`src/rtl/timer_pkg.sv`:
```
// rtl/timer_pkg.sv - shared state encoding and limits for the countdown timer
package timer_pkg;

  typedef logic [1:0] state_t;

  localparam state_t IDLE   = 2'd0;
  localparam state_t RUN    = 2'd1;
  localparam state_t PAUSED = 2'd2;
  localparam state_t DONE   = 2'd3;

  localparam int SECOND_MAX = 60;
  localparam int DIGIT_MAX  = 9;
  localparam int TENS_MAX   = 5;

endpackage

```
`src/rtl/bcd.sv`:
```
// rtl/bcd.sv - binary seconds to two BCD digits (combinational)
module bcd #(
  parameter int sec_num = 6,
  parameter int n       = 4
) (
  input  logic [sec_num-1:0] bin,
  output logic [n-1:0]       tens,
  output logic [n-1:0]       ones
);

  localparam int ITER = (2 ** sec_num) / 10;

  logic [sec_num-1:0] rem;

  // Repeated subtraction of ten; the loop is fully unrolled.
  always_comb begin
    rem  = bin;
    tens = '0;
    for (int i = 0; i < ITER; i++) begin
      if (rem >= sec_num'(10)) begin
        rem  = rem - sec_num'(10);
        tens = tens + n'(1);
      end
    end
    ones = n'(rem);
  end

endmodule

```
`src/rtl/bcd_to_bin.sv`:
```
// rtl/bcd_to_bin.sv - two BCD digits to binary seconds, saturating out-of-range input
module bcd_to_bin
  import timer_pkg::*;
#(
  parameter int n          = 4,
  parameter int sec_num    = 6,
  parameter int second_max = SECOND_MAX
) (
  input  logic [n-1:0]       tens,
  input  logic [n-1:0]       ones,
  output logic [sec_num-1:0] value,
  output logic               err
);

  localparam int W = 2 * n;

  logic [W-1:0] sum;

  always_comb begin
    sum   = W'(tens) * W'(10) + W'(ones);
    err   = (tens > n'(TENS_MAX)) || (ones > n'(DIGIT_MAX));
    value = err ? sec_num'(second_max - 1) : sec_num'(sum);
  end

endmodule

```
`src/rtl/seven_segment.sv`:
```
// rtl/seven_segment.sv - BCD digit to active-high segments, bit order {g,f,e,d,c,b,a}
module seven_segment #(
  parameter int n           = 4,
  parameter int segment_num = 7
) (
  input  logic [n-1:0]           digit,
  output logic [segment_num-1:0] segment
);

  always_comb begin
    segment = '0;
    case (digit)
      4'd0: segment = 7'b0111111;
      4'd1: segment = 7'b0000110;
      4'd2: segment = 7'b1011011;
      4'd3: segment = 7'b1001111;
      4'd4: segment = 7'b1100110;
      4'd5: segment = 7'b1101101;
      4'd6: segment = 7'b1111101;
      4'd7: segment = 7'b0000111;
      4'd8: segment = 7'b1111111;
      4'd9: segment = 7'b1101111;
      default: segment = '0;
    endcase
  end

endmodule

```
`src/rtl/count_down_60s.sv`:
```
// rtl/count_down_60s.sv - settable 0-59 s countdown with 2-digit seven-segment display
// Optional: COUNT_DOWN_AUTO_RELOAD_EN restarts from the loaded value on expiry.
module count_down_60s
  import timer_pkg::*;
#(
  parameter int led_num     = 2,
  parameter int n           = 4,
  parameter int sec_num     = 6,
  parameter int second_max  = SECOND_MAX,
  parameter int segment_num = 7
) (
  input  logic                             clk_1Hz,
  input  logic                             rst_n,
  input  logic                             load,
  input  logic [n-1:0]                     load_tens,
  input  logic [n-1:0]                     load_ones,
  input  logic                             start,
  input  logic                             pause,
  output logic [led_num*segment_num-1:0]   second_led,
  output logic [sec_num-1:0]               seconds_out,
  output logic                             running,
  output logic                             done,
  output logic                             load_err
);

  state_t             state;
  logic [sec_num-1:0] seconds;
  logic [sec_num-1:0] reload_val;
  logic [sec_num-1:0] load_value;
  logic               load_bad;
  logic               resume;

  bcd_to_bin #(.n(n), .sec_num(sec_num), .second_max(second_max)) u_bcd_to_bin (
    .tens  (load_tens),
    .ones  (load_ones),
    .value (load_value),
    .err   (load_bad)
  );

  // pause outranks start, so both high never (re)enters RUN
  assign resume = start && !pause;

  always_ff @(posedge clk_1Hz) begin
    if (!rst_n) begin
      state      <= IDLE;
      seconds    <= '0;
      reload_val <= '0;
      load_err   <= 1'b0;
    end else if (load) begin
      state      <= IDLE;
      seconds    <= load_value;
      reload_val <= load_value;
      load_err   <= load_bad;
    end else begin
      case (state)
        IDLE: begin
          if (resume) state <= (seconds == '0) ? DONE : RUN;
        end
        RUN: begin
          if (pause) begin
            state <= PAUSED;
          end else if (seconds == '0) begin
`ifdef COUNT_DOWN_AUTO_RELOAD_EN
            if (reload_val == '0) state <= DONE;
            else seconds <= reload_val;
`else
            state <= DONE;
`endif
          end else begin
            seconds <= seconds - sec_num'(1);
`ifndef COUNT_DOWN_AUTO_RELOAD_EN
            if (seconds == sec_num'(1)) state <= DONE;
`endif
          end
        end
        PAUSED: begin
          if (resume) state <= RUN;
        end
        default: begin
          seconds <= '0;
        end
      endcase
    end
  end

  assign running     = (state == RUN);
  assign seconds_out = seconds;

`ifdef COUNT_DOWN_AUTO_RELOAD_EN
  // Expiry is a one-cycle pulse while RUN sits at zero before reloading.
  assign done = (state == DONE) || ((state == RUN) && (seconds == '0));
`else
  assign done = (state == DONE);
`endif

  logic [n-1:0]           disp_tens;
  logic [n-1:0]           disp_ones;
  logic [segment_num-1:0] seg_tens;
  logic [segment_num-1:0] seg_ones;

  bcd #(.sec_num(sec_num), .n(n)) u_bcd (
    .bin  (seconds),
    .tens (disp_tens),
    .ones (disp_ones)
  );

  seven_segment #(.n(n), .segment_num(segment_num)) u_seg_tens (
    .digit   (disp_tens),
    .segment (seg_tens)
  );

  seven_segment #(.n(n), .segment_num(segment_num)) u_seg_ones (
    .digit   (disp_ones),
    .segment (seg_ones)
  );

  assign second_led = {seg_tens, seg_ones};

endmodule

```
`config.mk`:
```
export PLATFORM = ihp-sg13g2
export DESIGN_NAME = count_down_60s
export DESIGN_NICKNAME = d
export VERILOG_FILES = /design/src/rtl/timer_pkg.sv /design/src/rtl/bcd.sv /design/src/rtl/bcd_to_bin.sv /design/src/rtl/seven_segment.sv /design/src/rtl/count_down_60s.sv
export SDC_FILE = /design/constraint.sdc
export NUM_CORES = 1
export LEC_CHECK = 0
export ABC_AREA = 1
export BUFFER_PORTS_ARGS = -buffer_cell sg13g2_buf_4
export CORE_UTILIZATION = 40
export DETAILED_ROUTE_END_ITERATION = 8
export HOLD_SLACK_MARGIN = 0.12
export PLACE_DENSITY = 0.64
export SYNTH_ARGS = -nofsm -noshare
export SYNTH_HDL_FRONTEND = slang
export SYNTH_SLANG_ARGS = --single-unit
```
`constraint.sdc`:
```
create_clock -name clk_1Hz -period 3.2 [get_ports clk_1Hz]
set_clock_uncertainty 0.2 [all_clocks]
set_input_delay 0.64 -clock clk_1Hz [delete_from_list [all_inputs] [get_ports clk_1Hz]]
set_output_delay 0.64 -clock clk_1Hz [all_outputs]
set_load 0.05 [all_outputs]
```
`ihp-sg13g2_excerpts/config.mk`:
```
# Some lines of ihp-sg13g2/config.mk
# A value set with ?= is a default, which the design's own settings replace.
export DONT_USE_CELLS += \
sg13g2_lgcp_1 \
sg13g2_sighold \
sg13g2_slgcp_1 \
sg13g2_dfrbp_2
export MIN_ROUTING_LAYER    ?= Metal2
export MAX_ROUTING_LAYER    ?= Metal5
```
`ihp-sg13g2_excerpts/tech.lef`:
```
# Some lines of ihp-sg13g2/lef/sg13g2_tech.lef
LAYER Metal1
  TYPE ROUTING ;
  DIRECTION HORIZONTAL ;
  PITCH 0.42 ;
  WIDTH 0.16 ;
END Metal1
LAYER Metal2
  TYPE ROUTING ;
  DIRECTION VERTICAL ;
  PITCH 0.48 ;
  WIDTH 0.20 ;
END Metal2
LAYER Metal3
  TYPE ROUTING ;
  DIRECTION HORIZONTAL ;
  PITCH 0.42 ;
  WIDTH 0.20 ;
END Metal3
LAYER Metal4
  TYPE ROUTING ;
  DIRECTION VERTICAL ;
  PITCH 0.48 ;
  WIDTH 0.20 ;
END Metal4
LAYER Metal5
  TYPE ROUTING ;
  DIRECTION HORIZONTAL ;
  PITCH 0.42 ;
  WIDTH 0.20 ;
END Metal5
# Some lines of ihp-sg13g2/lef/sg13g2_stdcell.lef
SITE CoreSite
  CLASS CORE ;
  SIZE 0.48 BY 3.78 ;
END CoreSite
```
`ihp-sg13g2_excerpts/setRC.tcl`:
```
# Some lines of ihp-sg13g2/setRC.tcl
# Resistance in kohm and capacitance in pF, per um of wire. Final timing uses extracted values instead.
set_layer_rc -layer Metal2 -resistance 2.53519E-03 -capacitance 1.69121E-04
set_layer_rc -layer Metal3 -resistance 1.54329E-03 -capacitance 1.82832E-04
set_layer_rc -layer Metal4 -resistance 6.31424E-04 -capacitance 1.66454E-04
set_layer_rc -layer Metal5 -resistance 6.84051E-04 -capacitance 8.57431E-05
set_wire_rc -signal -resistance 2.07259E-03 -capacitance 1.73072E-04
set_wire_rc -clock -resistance 2.48603E-03 -capacitance 1.44812E-04
```
`ihp-sg13g2_excerpts/cells.lib`:
```
/* Parts of the Liberty data used for synthesis and timing (excerpt, values as in the source). It
   holds, for a selection of cell families, the type with the most total area after synthesis (run
   1). Some cells of the worst setup path after layout (run 1) are included. Delay tables are given
   for some arcs of that path, cut to the rows and columns near its slews and loads. Everything else
   is left out. */
/* ihp-sg13g2/lib/sg13g2_stdcell_typ_1p20V_25C.lib */
library (sg13g2_stdcell_typ_1p20V_25C) {
  delay_model : table_lookup;
  capacitive_load_unit (1,pf);
  leakage_power_unit : "1pW";
  time_unit : "1ns";
  voltage_unit : "1V";
  nom_temperature : 25;
  nom_voltage : 1.2;
  operating_conditions (sg13g2_stdcell_typ_1p20V_25C) {
    process : 1;
    temperature : 25;
    voltage : 1.2;
  }
  lu_table_template (TIMING_DELAY_7x7ds1) {
    variable_1 : input_net_transition;
    variable_2 : total_output_net_capacitance;
  }
  cell (sg13g2_buf_8) {
    area : 23.5872;
    pin (X) {
      direction : "output";
      function : "A";
      max_capacitance : 2.4;
      timing () {
        related_pin : "A";
        timing_sense : positive_unate;
        timing_type : combinational;
        cell_fall (TIMING_DELAY_7x7ds1) {
          index_1 ("0.0966, 0.174, 0.3294");
          index_2 ("0.001, 0.1872, 0.312");
          values ( \
            "0.100198, 0.166951, 0.202729", \
            "0.124937, 0.193854, 0.229647", \
            "0.160674, 0.234479, 0.270332" \
          );
        }
      }
    }
    pin (A) {
      direction : "input";
      capacitance : 0.00856578;
    }
  }
  cell (sg13g2_dfrbpq_1) {
    area : 48.9888;
    cell_leakage_power : 510.516;
    pin (Q) {
      direction : "output";
      function : "IQ";
      max_capacitance : 0.3;
    }
    pin (CLK) {
      direction : "input";
      capacitance : 0.00276968;
    }
    pin (D) {
      direction : "input";
      capacitance : 0.00141962;
    }
    pin (RESET_B) {
      direction : "input";
      capacitance : 0.00508666;
    }
    ff (IQ,IQN) {
      clear : "RESET_B'";
      clocked_on : "CLK";
      next_state : "D";
    }
  }
  cell (sg13g2_dfrbpq_2) {
    area : 50.8032;
    pin (Q) {
      direction : "output";
      function : "IQ";
      max_capacitance : 0.6;
      timing () {
        related_pin : "CLK";
        timing_sense : non_unate;
        timing_type : rising_edge;
        cell_fall (TIMING_DELAY_7x7ds1) {
          index_1 ("0.0186, 0.0966, 0.174");
          index_2 ("0.001, 0.0468");
          values ( \
            "0.166796, 0.229169", \
            "0.204373, 0.266674", \
            "0.229688, 0.291984" \
          );
        }
      }
    }
    pin (CLK) {
      direction : "input";
      capacitance : 0.00277906;
    }
    pin (D) {
      direction : "input";
      capacitance : 0.00142328;
    }
    pin (RESET_B) {
      direction : "input";
      capacitance : 0.00513072;
    }
    ff (IQ,IQN) {
      clear : "RESET_B'";
      clocked_on : "CLK";
      next_state : "D";
    }
  }
  cell (sg13g2_inv_1) {
    area : 5.4432;
    cell_leakage_power : 63.0032;
    pin (Y) {
      direction : "output";
      function : "!(A)";
      max_capacitance : 0.3;
    }
    pin (A) {
      direction : "input";
      capacitance : 0.00286745;
    }
  }
  cell (sg13g2_nand2_1) {
    area : 7.2576;
    cell_leakage_power : 81.2456;
    pin (Y) {
      direction : "output";
      function : "!(A*B)";
      max_capacitance : 0.3;
      timing () {
        related_pin : "B";
        timing_sense : negative_unate;
        timing_type : combinational;
        cell_fall (TIMING_DELAY_7x7ds1) {
          index_1 ("0.0966, 0.174, 0.3294");
          index_2 ("0.001, 0.0234, 0.039");
          values ( \
            "0.0596944, 0.16506, 0.229528", \
            "0.0739712, 0.196359, 0.264002", \
            "0.0923331, 0.247586, 0.323694" \
          );
        }
      }
    }
    pin (A) {
      direction : "input";
      capacitance : 0.00288593;
    }
    pin (B) {
      direction : "input";
      capacitance : 0.00297812;
    }
  }
  cell (sg13g2_nand2_2) {
    area : 10.8864;
    pin (Y) {
      direction : "output";
      function : "!(A*B)";
      max_capacitance : 0.6;
      timing () {
        related_pin : "A";
        timing_sense : negative_unate;
        timing_type : combinational;
        cell_fall (TIMING_DELAY_7x7ds1) {
          index_1 ("0.0186, 0.0966");
          index_2 ("0.001, 0.0468");
          values ( \
            "0.027759, 0.128487", \
            "0.0486642, 0.169885" \
          );
        }
      }
    }
    pin (A) {
      direction : "input";
      capacitance : 0.00559162;
    }
    pin (B) {
      direction : "input";
      capacitance : 0.00571313;
    }
  }
  cell (sg13g2_nor3_2) {
    area : 16.3296;
    pin (Y) {
      direction : "output";
      function : "!(A+B+C)";
      max_capacitance : 0.6;
      timing () {
        related_pin : "A";
        timing_sense : negative_unate;
        timing_type : combinational;
        cell_rise (TIMING_DELAY_7x7ds1) {
          index_1 ("0.0186, 0.0966");
          index_2 ("0.001, 0.0468, 0.078");
          values ( \
            "0.0698204, 0.274513, 0.411829", \
            "0.0948904, 0.301871, 0.439684" \
          );
        }
      }
    }
    pin (A) {
      direction : "input";
      capacitance : 0.00575969;
    }
    pin (B) {
      direction : "input";
      capacitance : 0.0057518;
    }
    pin (C) {
      direction : "input";
      capacitance : 0.00557185;
    }
  }
  cell (sg13g2_o21ai_1) {
    area : 9.072;
    pin (Y) {
      direction : "output";
      function : "!((A1+A2)*B1)";
      max_capacitance : 0.3;
      timing () {
        related_pin : "A1";
        timing_sense : negative_unate;
        timing_type : combinational;
        cell_rise (TIMING_DELAY_7x7ds1) {
          index_1 ("0.0186, 0.0966, 0.174");
          index_2 ("0.001, 0.0234");
          values ( \
            "0.0668415, 0.223627", \
            "0.0953483, 0.256032", \
            "0.113884, 0.283765" \
          );
        }
      }
    }
    pin (A1) {
      direction : "input";
      capacitance : 0.00337155;
    }
    pin (A2) {
      direction : "input";
      capacitance : 0.0033406;
    }
    pin (B1) {
      direction : "input";
      capacitance : 0.00320963;
    }
  }
}
```
# Yosys cells after proc, flatten, opt, wreduce, memory -nomap -nowiden
# Memories as Yosys holds them, arrays and structs flattened.
# Index checks and enable logic that the tools add are counted.
# totals
ff_bits	9
rom_bits	224
input_bits	13
output_inout_bits	23
word_cells	72
mem_count	2
# classes
addsub	13
n_mul	1
n_lt_le_gt_ge	8
eq_ne	10
mux	24
n_bitwise	1
reduce_logical	10
# memory_table
name	depth	width	read_ports	rd_ports_with_merged_regs	write_ports	line_no	source
(no name shown)	16	7	1	0	0	seven_segment.sv:12	case (digit)
(no name shown)	16	7	1	0	0	seven_segment.sv:12	
# op_table
operator	count
6-bit two-way mux	9
6-bit by 4-bit >= comparator with 1-bit output, second input constant	6
6-bit by 4-bit subtractor with 6-bit output, second input constant	5
4-bit two-way mux	6
4-bit by 1-bit adder with 4-bit output, second input constant	4
2-bit two-way mux	6
6-bit one-hot mux with 2 select lines	1
6-bit by 4-bit adder with 6-bit output	1
6-bit by 1-bit equality test with 1-bit output, second input constant	1
6-bit zero test	1
3-bit inequality test, second input constant	2
2-bit one-hot mux with 3 select lines	1
6-bit by 1-bit subtractor with 6-bit output, second input constant	1
4-bit by 3-bit multiplier with 5-bit output, second input constant	1
2-bit equality test, second input constant	2
4-bit by 3-bit greater-than comparator with 1-bit output, second input constant	1
4-bit greater-than comparator, second input constant	1
2-bit inequality test, second input constant	2
4-bit by 2-bit inequality test with 1-bit output, second input constant	1
4-bit AND reduction	1
2-bit OR reduction	2
4-bit subtractor, second input constant	1
3-bit AND reduction	1
3-bit nonzero test	1
9 further kinds	9

# Longest topological paths before layout
# Gate-level depths: netlist (run 1).
# An unclocked memory read counts as a cell.
# depth
word_depth	13
mapped_depth	26
mapped_depth_nobuf	26

# By module
# Synthesis (run 1) repeated with hierarchy kept, for this count alone.
# unflattened
cells_unflattened	275
area_unflattened_um2	2763.1
# modules_own_cells
module	n_inst	cells_per_inst	area_per_inst_um2	seq_area_each_um2
count_down_60s	1	85	1072.2	440.9
bcd	1	100	881.8	0.0
bcd_to_bin	1	42	379.2	0.0
seven_segment at u_seg_tens	1	24	221.4	0.0
seven_segment at u_seg_ones	1	24	208.7	0.0

# Worst setup path after synthesis (run 1)
# Ideal clock, no wire load.
# synth_path
path_kind	register to output
start	register seconds[1] (netlist: seconds_out[1])
end	output second_led[3]
t_arrival_ns	3.098
t_required_ns	2.360
path_slack_ns	-0.738
path_stages_with_launch	20
n_path_buf	0
cell_sequence	dfrbpq_1 > nor2_2 > nor2_1 > nor3_1 > a21oi_2 > nand3_1 > xnor2_1 > nand2_1 > xnor2_1 > nand2_2 > nand2_2 > nand3_1 > nand3_1 > nand3_1 > o21ai_1 > nand2_1 > nand2_2 > nand3_1 > nand2_2 > nand3_1
# synth_via
elab_chain_len	13
word_cells_on_any_way	19
cone_classes	6 x add/sub; 6 x order compare; 6 x mux; 1 x memory
# synth_rtl
item	line_no	source
start, declared	count_down_60s.sv:27	logic [sec_num-1:0] seconds;
start signal, assigned	count_down_60s.sv:51	seconds <= load_value;
start signal, assigned	count_down_60s.sv:70	seconds <= seconds - sec_num'(1);
6-bit by 4-bit subtractor with 6-bit output or 6-bit by 4-bit >= comparator with 1-bit output (tied branches)	bcd.sv:21, bcd.sv:20	
6-bit two-way mux (*)	bcd.sv:20	if (rem >= sec_num'(10)) begin
6-bit by 4-bit subtractor with 6-bit output or 6-bit by 4-bit >= comparator with 1-bit output (tied branches)	bcd.sv:21, bcd.sv:20	
6-bit two-way mux (*)	bcd.sv:20	
6-bit by 4-bit subtractor with 6-bit output or 6-bit by 4-bit >= comparator with 1-bit output (tied branches)	bcd.sv:21, bcd.sv:20	
6-bit two-way mux (*)	bcd.sv:20	
6-bit by 4-bit subtractor with 6-bit output or 6-bit by 4-bit >= comparator with 1-bit output (tied branches)	bcd.sv:21, bcd.sv:20	
6-bit two-way mux (*)	bcd.sv:20	
6-bit by 4-bit subtractor with 6-bit output or 6-bit by 4-bit >= comparator with 1-bit output (tied branches)	bcd.sv:21, bcd.sv:20	
6-bit two-way mux (*)	bcd.sv:20	
6-bit by 4-bit >= comparator with 1-bit output or 4-bit subtractor (tied branches)	bcd.sv:20, bcd.sv:21	
4-bit two-way mux (*)	bcd.sv:20	
memory 16 x 7 bit (*)	-	
end, declared	count_down_60s.sv:19	output logic [led_num*segment_num-1:0] second_led,
# Mark *: on every way between the ends. The rest lies on a longest branch, timed or not.

# Worst setup path after layout (run 1)
# layout_path
start	register seconds[2] (netlist: seconds_out[2])
end	output second_led[0]
# Same word-level chain as after synthesis.

# The excerpt's cells in the synthesized netlist (run 1)
# synth_cells_by_type
cell_type	count	total_area_um2
dfrbpq_1	9	440.9
nand2_1	44	319.3
inv_1	37	201.4
o21ai_1	19	172.4
nand2_2	11	119.8
other types (24)	110	1108.4
all cells	230	2362.2

# Cell delays on the worst setup path of the routed design (run 1)
# Loads are pin plus wire capacitance. Wire resistance can move a delay away from a plain table lookup.
# layout_path_start
path_kind	register to output
launch_clk_at_ns	0.1677
# layout_path_arcs
cell_type	arc	edges	input_wire_delay_ns	input_transition_ns	load_pF	cell_delay_ns
dfrbpq_2	CLK->Q	rise->fall	0.0000	0.0418	0.0157	0.1979
buf_1	A->X	fall->fall	0.0001	0.0370	0.0196	0.1063
nor2_2	B->Y	fall->rise	0.0002	0.0688	0.0134	0.0869
nor2_2	A->Y	rise->fall	0.0000	0.0773	0.0294	0.0894
nor3_2	A->Y	fall->rise	0.0006	0.0646	0.0165	0.1542
nand2_2	B->Y	rise->fall	0.0004	0.1358	0.0110	0.0907
nand3_1	C->Y	fall->rise	0.0001	0.0553	0.0056	0.0601
buf_4	A->X	rise->rise	0.0001	0.0545	0.0208	0.1062
nand2_2	A->Y	rise->fall	0.0003	0.0380	0.0163	0.0682
nand2_2	A->Y	fall->rise	0.0000	0.0632	0.0062	0.0402
nand2_2	A->Y	rise->fall	0.0000	0.0337	0.0142	0.0620
nand2_2	B->Y	fall->rise	0.0001	0.0550	0.0038	0.0404
nand3_1	A->Y	rise->fall	0.0000	0.0281	0.0135	0.1239
buf_1	A->X	fall->fall	0.0001	0.1423	0.0068	0.1120
nand2_2	B->Y	fall->rise	0.0001	0.0339	0.0105	0.0437
nand3_1	A->Y	rise->fall	0.0002	0.0361	0.0103	0.1072
nand3_1	A->Y	fall->rise	0.0001	0.1084	0.0130	0.0974
nand3_1	A->Y	rise->fall	0.0001	0.0797	0.0106	0.1260
o21ai_1	A1->Y	fall->rise	0.0001	0.1247	0.0104	0.1712
nand2_1	B->Y	rise->fall	0.0002	0.1393	0.0067	0.0968
nand2_2	A->Y	fall->rise	0.0001	0.0611	0.0150	0.0547
nand3_1	A->Y	rise->fall	0.0001	0.0482	0.0132	0.1303
nand2_1	A->Y	fall->rise	0.0001	0.1544	0.0052	0.0707
nand3_1	B->Y	rise->fall	0.0000	0.0548	0.0136	0.1435
buf_8	A->X	fall->fall	0.0002	0.1390	0.0528	0.1322
# layout_path_end
t_arrival_ns	2.6840
t_required_ns	2.3600
path_slack_ns	-0.3240

==> results of run 1 <==
[power groups by stage]
| stage | Clock (mW) | Combinational [mW] | Sequential (mW) |
|---|---|---|---|
| floorplan | 0 | 0.298 | 0.181 |
| global placement | 0 | 0.443 | 0.170 |
| detailed placement | 0 | 0.441 | 0.170 |
| CTS | 0.0662 | 0.533 | 0.168 |
| global route | 0.0686 | 0.647 | 0.168 |
| finish | 0.0663 | 0.605 | 0.168 |
[stage by stage]
stage | total power [mW] | TNS [ns] | std cells | setup slack (ns)
CTS | 0.767 | -0.0751 | 386 | -0.0392
global placement | 0.613 | 0 | 280 | 0.0107
detailed placement | 0.611 | -0.00217 | 280 | -0.00217
finish | 0.839 | -1.80 | 377 | -0.324
global route | 0.884 | -4.01 | 377 | -0.549
floorplan | 0.479 | -2.11 | 238 | -0.545
[sequential cells by signal (all words and copies together) (netlist names)]
name / flops
state: 2
load_err: 1
seconds_out: 6
[cell type report]
type                       instances  area [µm²]
clock buffer                       3        43.5
clock inverter                     1        5.44
fill                             292        1550
inverter                          41         250
multi-input combinational        176        1750
sequential                         9         450
tie                                9        65.3
timing repair buffer             138        1370
[layer usage]
metal | up-vias | share of wire (%) | GRT usage (%)
Metal1 | 1038 | - | -
Metal2 | 936 | 52 | 22.7
Metal3 | 109 | 39 | 11.8
Metal4 | 2 | 9.1 | 1.58
Metal5 | - | 0.091 | 0
[logic make-up (layout without fill, tap and decap cells)]
family / Yosys count / after routing / synth area share, %
simple gates: 115 / 115 / 41.0
compound gates: 48 / 48 / 20.9
buf+inv: 44 / 183 / 11.1
xor+xnor: 13 / 13 / 7.99
flops: 9 / 9 / 18.7
other cells: 1 / 9 / 0.307
[critical path, stage by stage (launching register included)]
cell and delay [ns]:
dfrbpq_2 0.20, buf_1 0.11, nor2_2 0.09, nor2_2 0.09
nor3_2 0.15, nand2_2 0.09, nand3_1 0.06, buf_4 0.11
nand2_2 0.07, nand2_2 0.04, nand2_2 0.06, nand2_2 0.04
nand3_1 0.12, buf_1 0.11, nand2_2 0.04, nand3_1 0.11
nand3_1 0.10, nand3_1 0.13, o21ai_1 0.17, nand2_1 0.10
nand2_2 0.05, nand3_1 0.13, nand2_1 0.07, nand3_1 0.14
buf_8 0.13
[synth_stat cells]
cell      count  area [µm²]
tiehi         1        7.26
nand4_1       3        32.7
dfrbpq_1      9         441
inv_1        37         201
nand2_2      11         120
inv_4         1        10.9
and2_1        4        36.3
buf_4         1        14.5
a22oi_1       4        43.4
inv_2         3        21.8
o21ai_1      19         172
a21oi_2       2        29.0
or2_2         1        10.9
nand3b_1      1        12.7
nand2b_1      1        9.07
a21o_1        2        25.4
nor3_1        4        36.3
or2_1         1        9.07
nor2_1       19         138
xnor2_1       9         131
buf_1         2        14.5
a221oi_1      6        87.1
a21oi_1      15         136
nand2_1      44         319
xor2_1        4        58.1
nand3_1      19         172
nor2b_2       1        12.7
nor2_2        3        32.7
nor2b_1       3        27.2
[path summary, 6_finish.rpt]
kind | from | end | slack [ns] | cells after the start
min | state[1]$_SDFFE_PP0P_ | state[1]$_SDFFE_PP0P_ | 0.13 | 2
max reg2reg | seconds_out[1]$_SDFFE_PN0P_ | seconds_out[5]$_SDFFE_PN0P_ | 0.27 | 35
min reg2reg | state[1]$_SDFFE_PP0P_ | state[1]$_SDFFE_PP0P_ | 0.13 | 2
max | seconds_out[2]$_SDFFE_PN0P_ | second_led[0] | -0.32 | 24
[timing repair]
action | CTS | global route
gates resized for setup | 12 | 28
pin swaps | 10 | 13
setup buffers | 103 | 21
endpoints found under the setup margin | 9 | 20
==> metrics.cfg, run 1 <==
[power]
pwr-share-seq_pct=20.0
netSwitchingPower_uw=386
power_frac_clock_pct=7.9
internal_power_uw=453
p_sw_share_pct=46.0
combPwrFrac_pct=72.1
power_per_cell_area_nw_per_um2=213
power_leakage_nw=123
ir_drop_mv=2.41

[status]
status=finished, violations left
failed_checks=negative setup slack

[die]
io_pins=36
num_rows=19
die_w_um=112
dieArea_um2=12500
initial_core_util_pct=43.1
core_um2=5480
nWellTaps=0
die-height_um=112

[min_path]
hold_path.class=reg -> reg

[global_routing]
grt_pass1_wl_um=12300
grt-ovfl-total=0
track_usage_pct=8.63
antenna_found_initial=0
grt_max_degree=9
grt_pass1_vias=2038

[placed_design]
port-buffer-count=35
place_hpwl_um=4380
gp_congestion=0.528
place_area_um2=3010

[clock_network]
cts-root-buf=buf_4
numCtsBuffers=3
insertion_delay_ns=0.17
ctsHoldBuffers=0
cts_tree=built
cts_max_level=1
clock_path_buffers=2
clk_pin_slew_worst_paths_ns=0.05
clock_sinks=9

[logic_synthesis]
avgSynthCellArea_um2=10.3
synth-seq-cells=9
ys_seq_area_share_pct=18.7
ys_warn_count=1
synth_area_um2=2360
yosys.cell_types.count=29
synthCells=230

[final_layout]
antenna_cells=0
final_area_um2=3940
drive_gt1_share_pct=27.1
synthToLayoutAreaGrowth_pct=66.6
final_common_cell=buf_1
final_cell_mix=97 x buf_1, 33 x inv_1, 31 x nand2_1
postLayoutCoreUtil_pct=71.8
nNetsFinal=391

[detailed_routing]
drt_wl_total_um=7660
wl_metal2_um=3960
dr_wl_metal3_um=3000
routed-wl-metal4_um=696
num_vias=2085
wl_per_cell_um=20.3
viasPerCell=5.53
drc=0
postRouteAntennaNets=0
drt-pass1-iter-count=4
first_iter_violations=169

[critical_path]
cp_max_fo=5
crit_type=reg -> out
critPathLaunchType=register
endpoint_kind=output port
worstPathArrival_ns=2.68
critPathRequiredTime_ns=2.36

[timing]
worst_slack_ns=-0.324
rsz0062_at_grt=yes
slew_violations=0
layout_min_cycle_time_ns=3.52
fmax_mhz=284
hold_viol=0
whs_ns=0.133
period_share_pct=110
slew_headroom_pct=86.8
drv_fanout=0
finalSetupViolations=9
worst_pin_slew_ns=0.330

[job]
maxCapViolCount=0

Note: power is estimated with default switching activity, not from simulation.
==> run 2: changes to the inputs <==
Settings changed: SKIP_LAST_GASP from default to 1.
==> run 2 against run 1 <==
  * The flow still finishes with violations (negative setup slack)
  * Setup slack better by 0.0015 ns
  * Core utilization unchanged
  * Fmax hardly changed
  * First-iteration DRC count fell by 6.5%
  * Final area stayed put
  * Sequential share of layout area is the same
  * Power about the same
  * Non-clock buffer count unchanged
  * Critical path type unchanged
  * Largest cell class unchanged
==> metrics.cfg, run 2 (same netlist as run 1, synthesis figures left out) <==
[status]
status=finished, violations left
failed_checks=negative setup slack

[placed_design]
dp_slack_ns=-0.00217  ; unchanged
port-buffer-count=35  ; unchanged
gp_congestion=0.528  ; unchanged
place_hpwl_um=4380  ; unchanged

[clock_network]
cts_tree=built
clk_pin_slew_worst_paths_ns=0.05  ; about the same
insertion_delay_ns=0.17  ; about the same
numCtsBuffers=3  ; unchanged
clock_path_buffers=2  ; unchanged
ctsHoldBuffers=0  ; unchanged
cts-root-buf=buf_4
clock_sinks=9  ; unchanged
cts_max_level=1  ; unchanged

[detailed_routing]
drt-pass1-iter-count=4  ; unchanged
dr.max_layer_used=Metal4
first_iter_violations=158  ; -6.5%
wl_metal2_um=3950  ; -0.25%
postRouteAntennaNets=0  ; unchanged
routed-wl-metal4_um=700  ; +0.57%
drt_wl_total_um=7660  ; about the same
wl_per_cell_um=20.3  ; about the same
num_vias=2084  ; -0.048%
viasPerCell=5.53  ; about the same
dr_wl_metal3_um=3010  ; +0.43%
drc=0  ; unchanged

[timing]
whs_ns=0.133  ; +0.00000300 ns
worst_pin_slew_ns=0.330  ; unchanged
period_share_pct=110  ; about the same
slew_violations=0  ; unchanged
worst_slack_ns=-0.323  ; +0.00146 ns
fmax_mhz=284  ; about the same
rsz0062_at_grt=yes
drv_fanout=0  ; unchanged
finalSetupViolations=9  ; unchanged
hold_viol=0  ; unchanged
slew_headroom_pct=86.8  ; unchanged
layout_min_cycle_time_ns=3.52  ; -0.00146 ns

[final_layout]
largest_reg_flops=6  ; unchanged
final_common_cell=buf_1
synthToLayoutAreaGrowth_pct=66.6  ; unchanged
drive_gt1_share_pct=27.1  ; unchanged
antenna_cells=0  ; unchanged
final_cell_mix=97 x buf_1, 33 x inv_1, 31 x nand2_1
nNetsFinal=391  ; unchanged
postLayoutCoreUtil_pct=71.8  ; unchanged

[job]
maxCapViolCount=0  ; unchanged

[global_routing]
track_usage_pct=8.63  ; unchanged
grt_pass1_wl_um=12300  ; unchanged
grt_max_degree=9  ; unchanged
grt_pass1_vias=2038  ; unchanged
grt-ovfl-total=0  ; unchanged
antenna_found_initial=0  ; unchanged

[min_path]
hold_path.class=reg -> reg

[critical_path]
worstPathArrival_ns=2.68  ; about the same
cp_max_fo=5  ; unchanged
endpoint_kind=output port
critPathRequiredTime_ns=2.36  ; about the same
crit_type=reg -> out
critPathLaunchType=register

[die]
core_um2=5480  ; unchanged
initial_core_util_pct=43.1  ; unchanged
die-height_um=112  ; unchanged
io_pins=36  ; unchanged
nWellTaps=0  ; unchanged
num_rows=19  ; unchanged
dieArea_um2=12500  ; unchanged
die_w_um=112  ; unchanged

[power]
power_per_cell_area_nw_per_um2=213  ; about the same
power_leakage_nw=123  ; unchanged
ir_drop_mv=2.41  ; unchanged

## run 2: cell counts in the layout (fill, tap and decap cells not counted)
Identical to the previous run, type by type.
## run 2: path summary, 6_finish.rpt
check	startpoint	endpoint	slack, ns	depth (start not counted)
hold / removal	state[1]$_SDFFE_PP0P_	state[1]$_SDFFE_PP0P_	0.13	2
setup reg to reg	seconds_out[1]$_SDFFE_PN0P_	seconds_out[5]$_SDFFE_PN0P_	0.25	35
setup / recovery	seconds_out[2]$_SDFFE_PN0P_	second_led[0]	-0.32	24
hold reg to reg	state[1]$_SDFFE_PP0P_	state[1]$_SDFFE_PP0P_	0.13	2
## run 2: power breakdown
part	total [mW]	internal, mW	switching, mW
Combinational	0.605	0.256	0.349
Sequential	0.168	0.162	0.00574
Clock	0.0659	0.0354	0.0305
Total	0.839	0.453	0.385
## run 2: layout make-up
class	instances	area, µm²
clock inverter	1	5.44
clock buffer	3	43.5
multi-input combinational	176	1750
sequential	9	450
timing repair buffer	138	1370
fill	292	1550
tie	9	65.3
inverter	41	250
## run 2: timing repair
action | in CTS | in global routing
pin swaps | 10 | 13
setup buffers | 103 | 21
setup endpoints to repair | 9 | 20
resized for setup | 11 | 29
## run 2: critical path, stage by stage, from the launching register on
cell	delay, ns
dfrbpq_2	0.20
buf_1	0.10
nor2_2	0.09
nor2_2	0.09
nor3_2	0.16
nand2_2	0.09
nand3_1	0.06
buf_4	0.11
nand2_2	0.07
nand2_2	0.04
nand2_2	0.06
nand2_2	0.04
nand3_1	0.12
buf_1	0.11
nand2_2	0.04
nand3_1	0.11
nand3_1	0.10
nand3_1	0.13
o21ai_1	0.17
nand2_1	0.10
nand2_2	0.05
nand3_1	0.13
nand2_1	0.07
nand3_1	0.14
buf_8	0.13
## run 2: routing by layer
| metal | up-vias | GRT usage [%] |
|---|---|---|
| Metal1 | 1039 | - |
| Metal2 | 936 | 22.7 |
| Metal3 | 109 | 11.8 |
| Metal4 | 0 | 1.58 |
| Metal5 | - | 0 |
## run 2: per-stage QoR
| step | TNS [ns] | power (mW) | area (µm²) | instances |
|---|---|---|---|---|
| floorplan | -2.11 | 0.479 | 2460 | 238 |
| detailed placement | -0.00217 | 0.611 | 3010 | 280 |
| finish | -1.79 | 0.839 | 3940 | 377 |
| global placement | 0 | 0.613 | 3010 | 280 |
| global route | -4.01 | 0.884 | 3940 | 377 |
| CTS | -0.142 | 0.767 | 3870 | 386 |
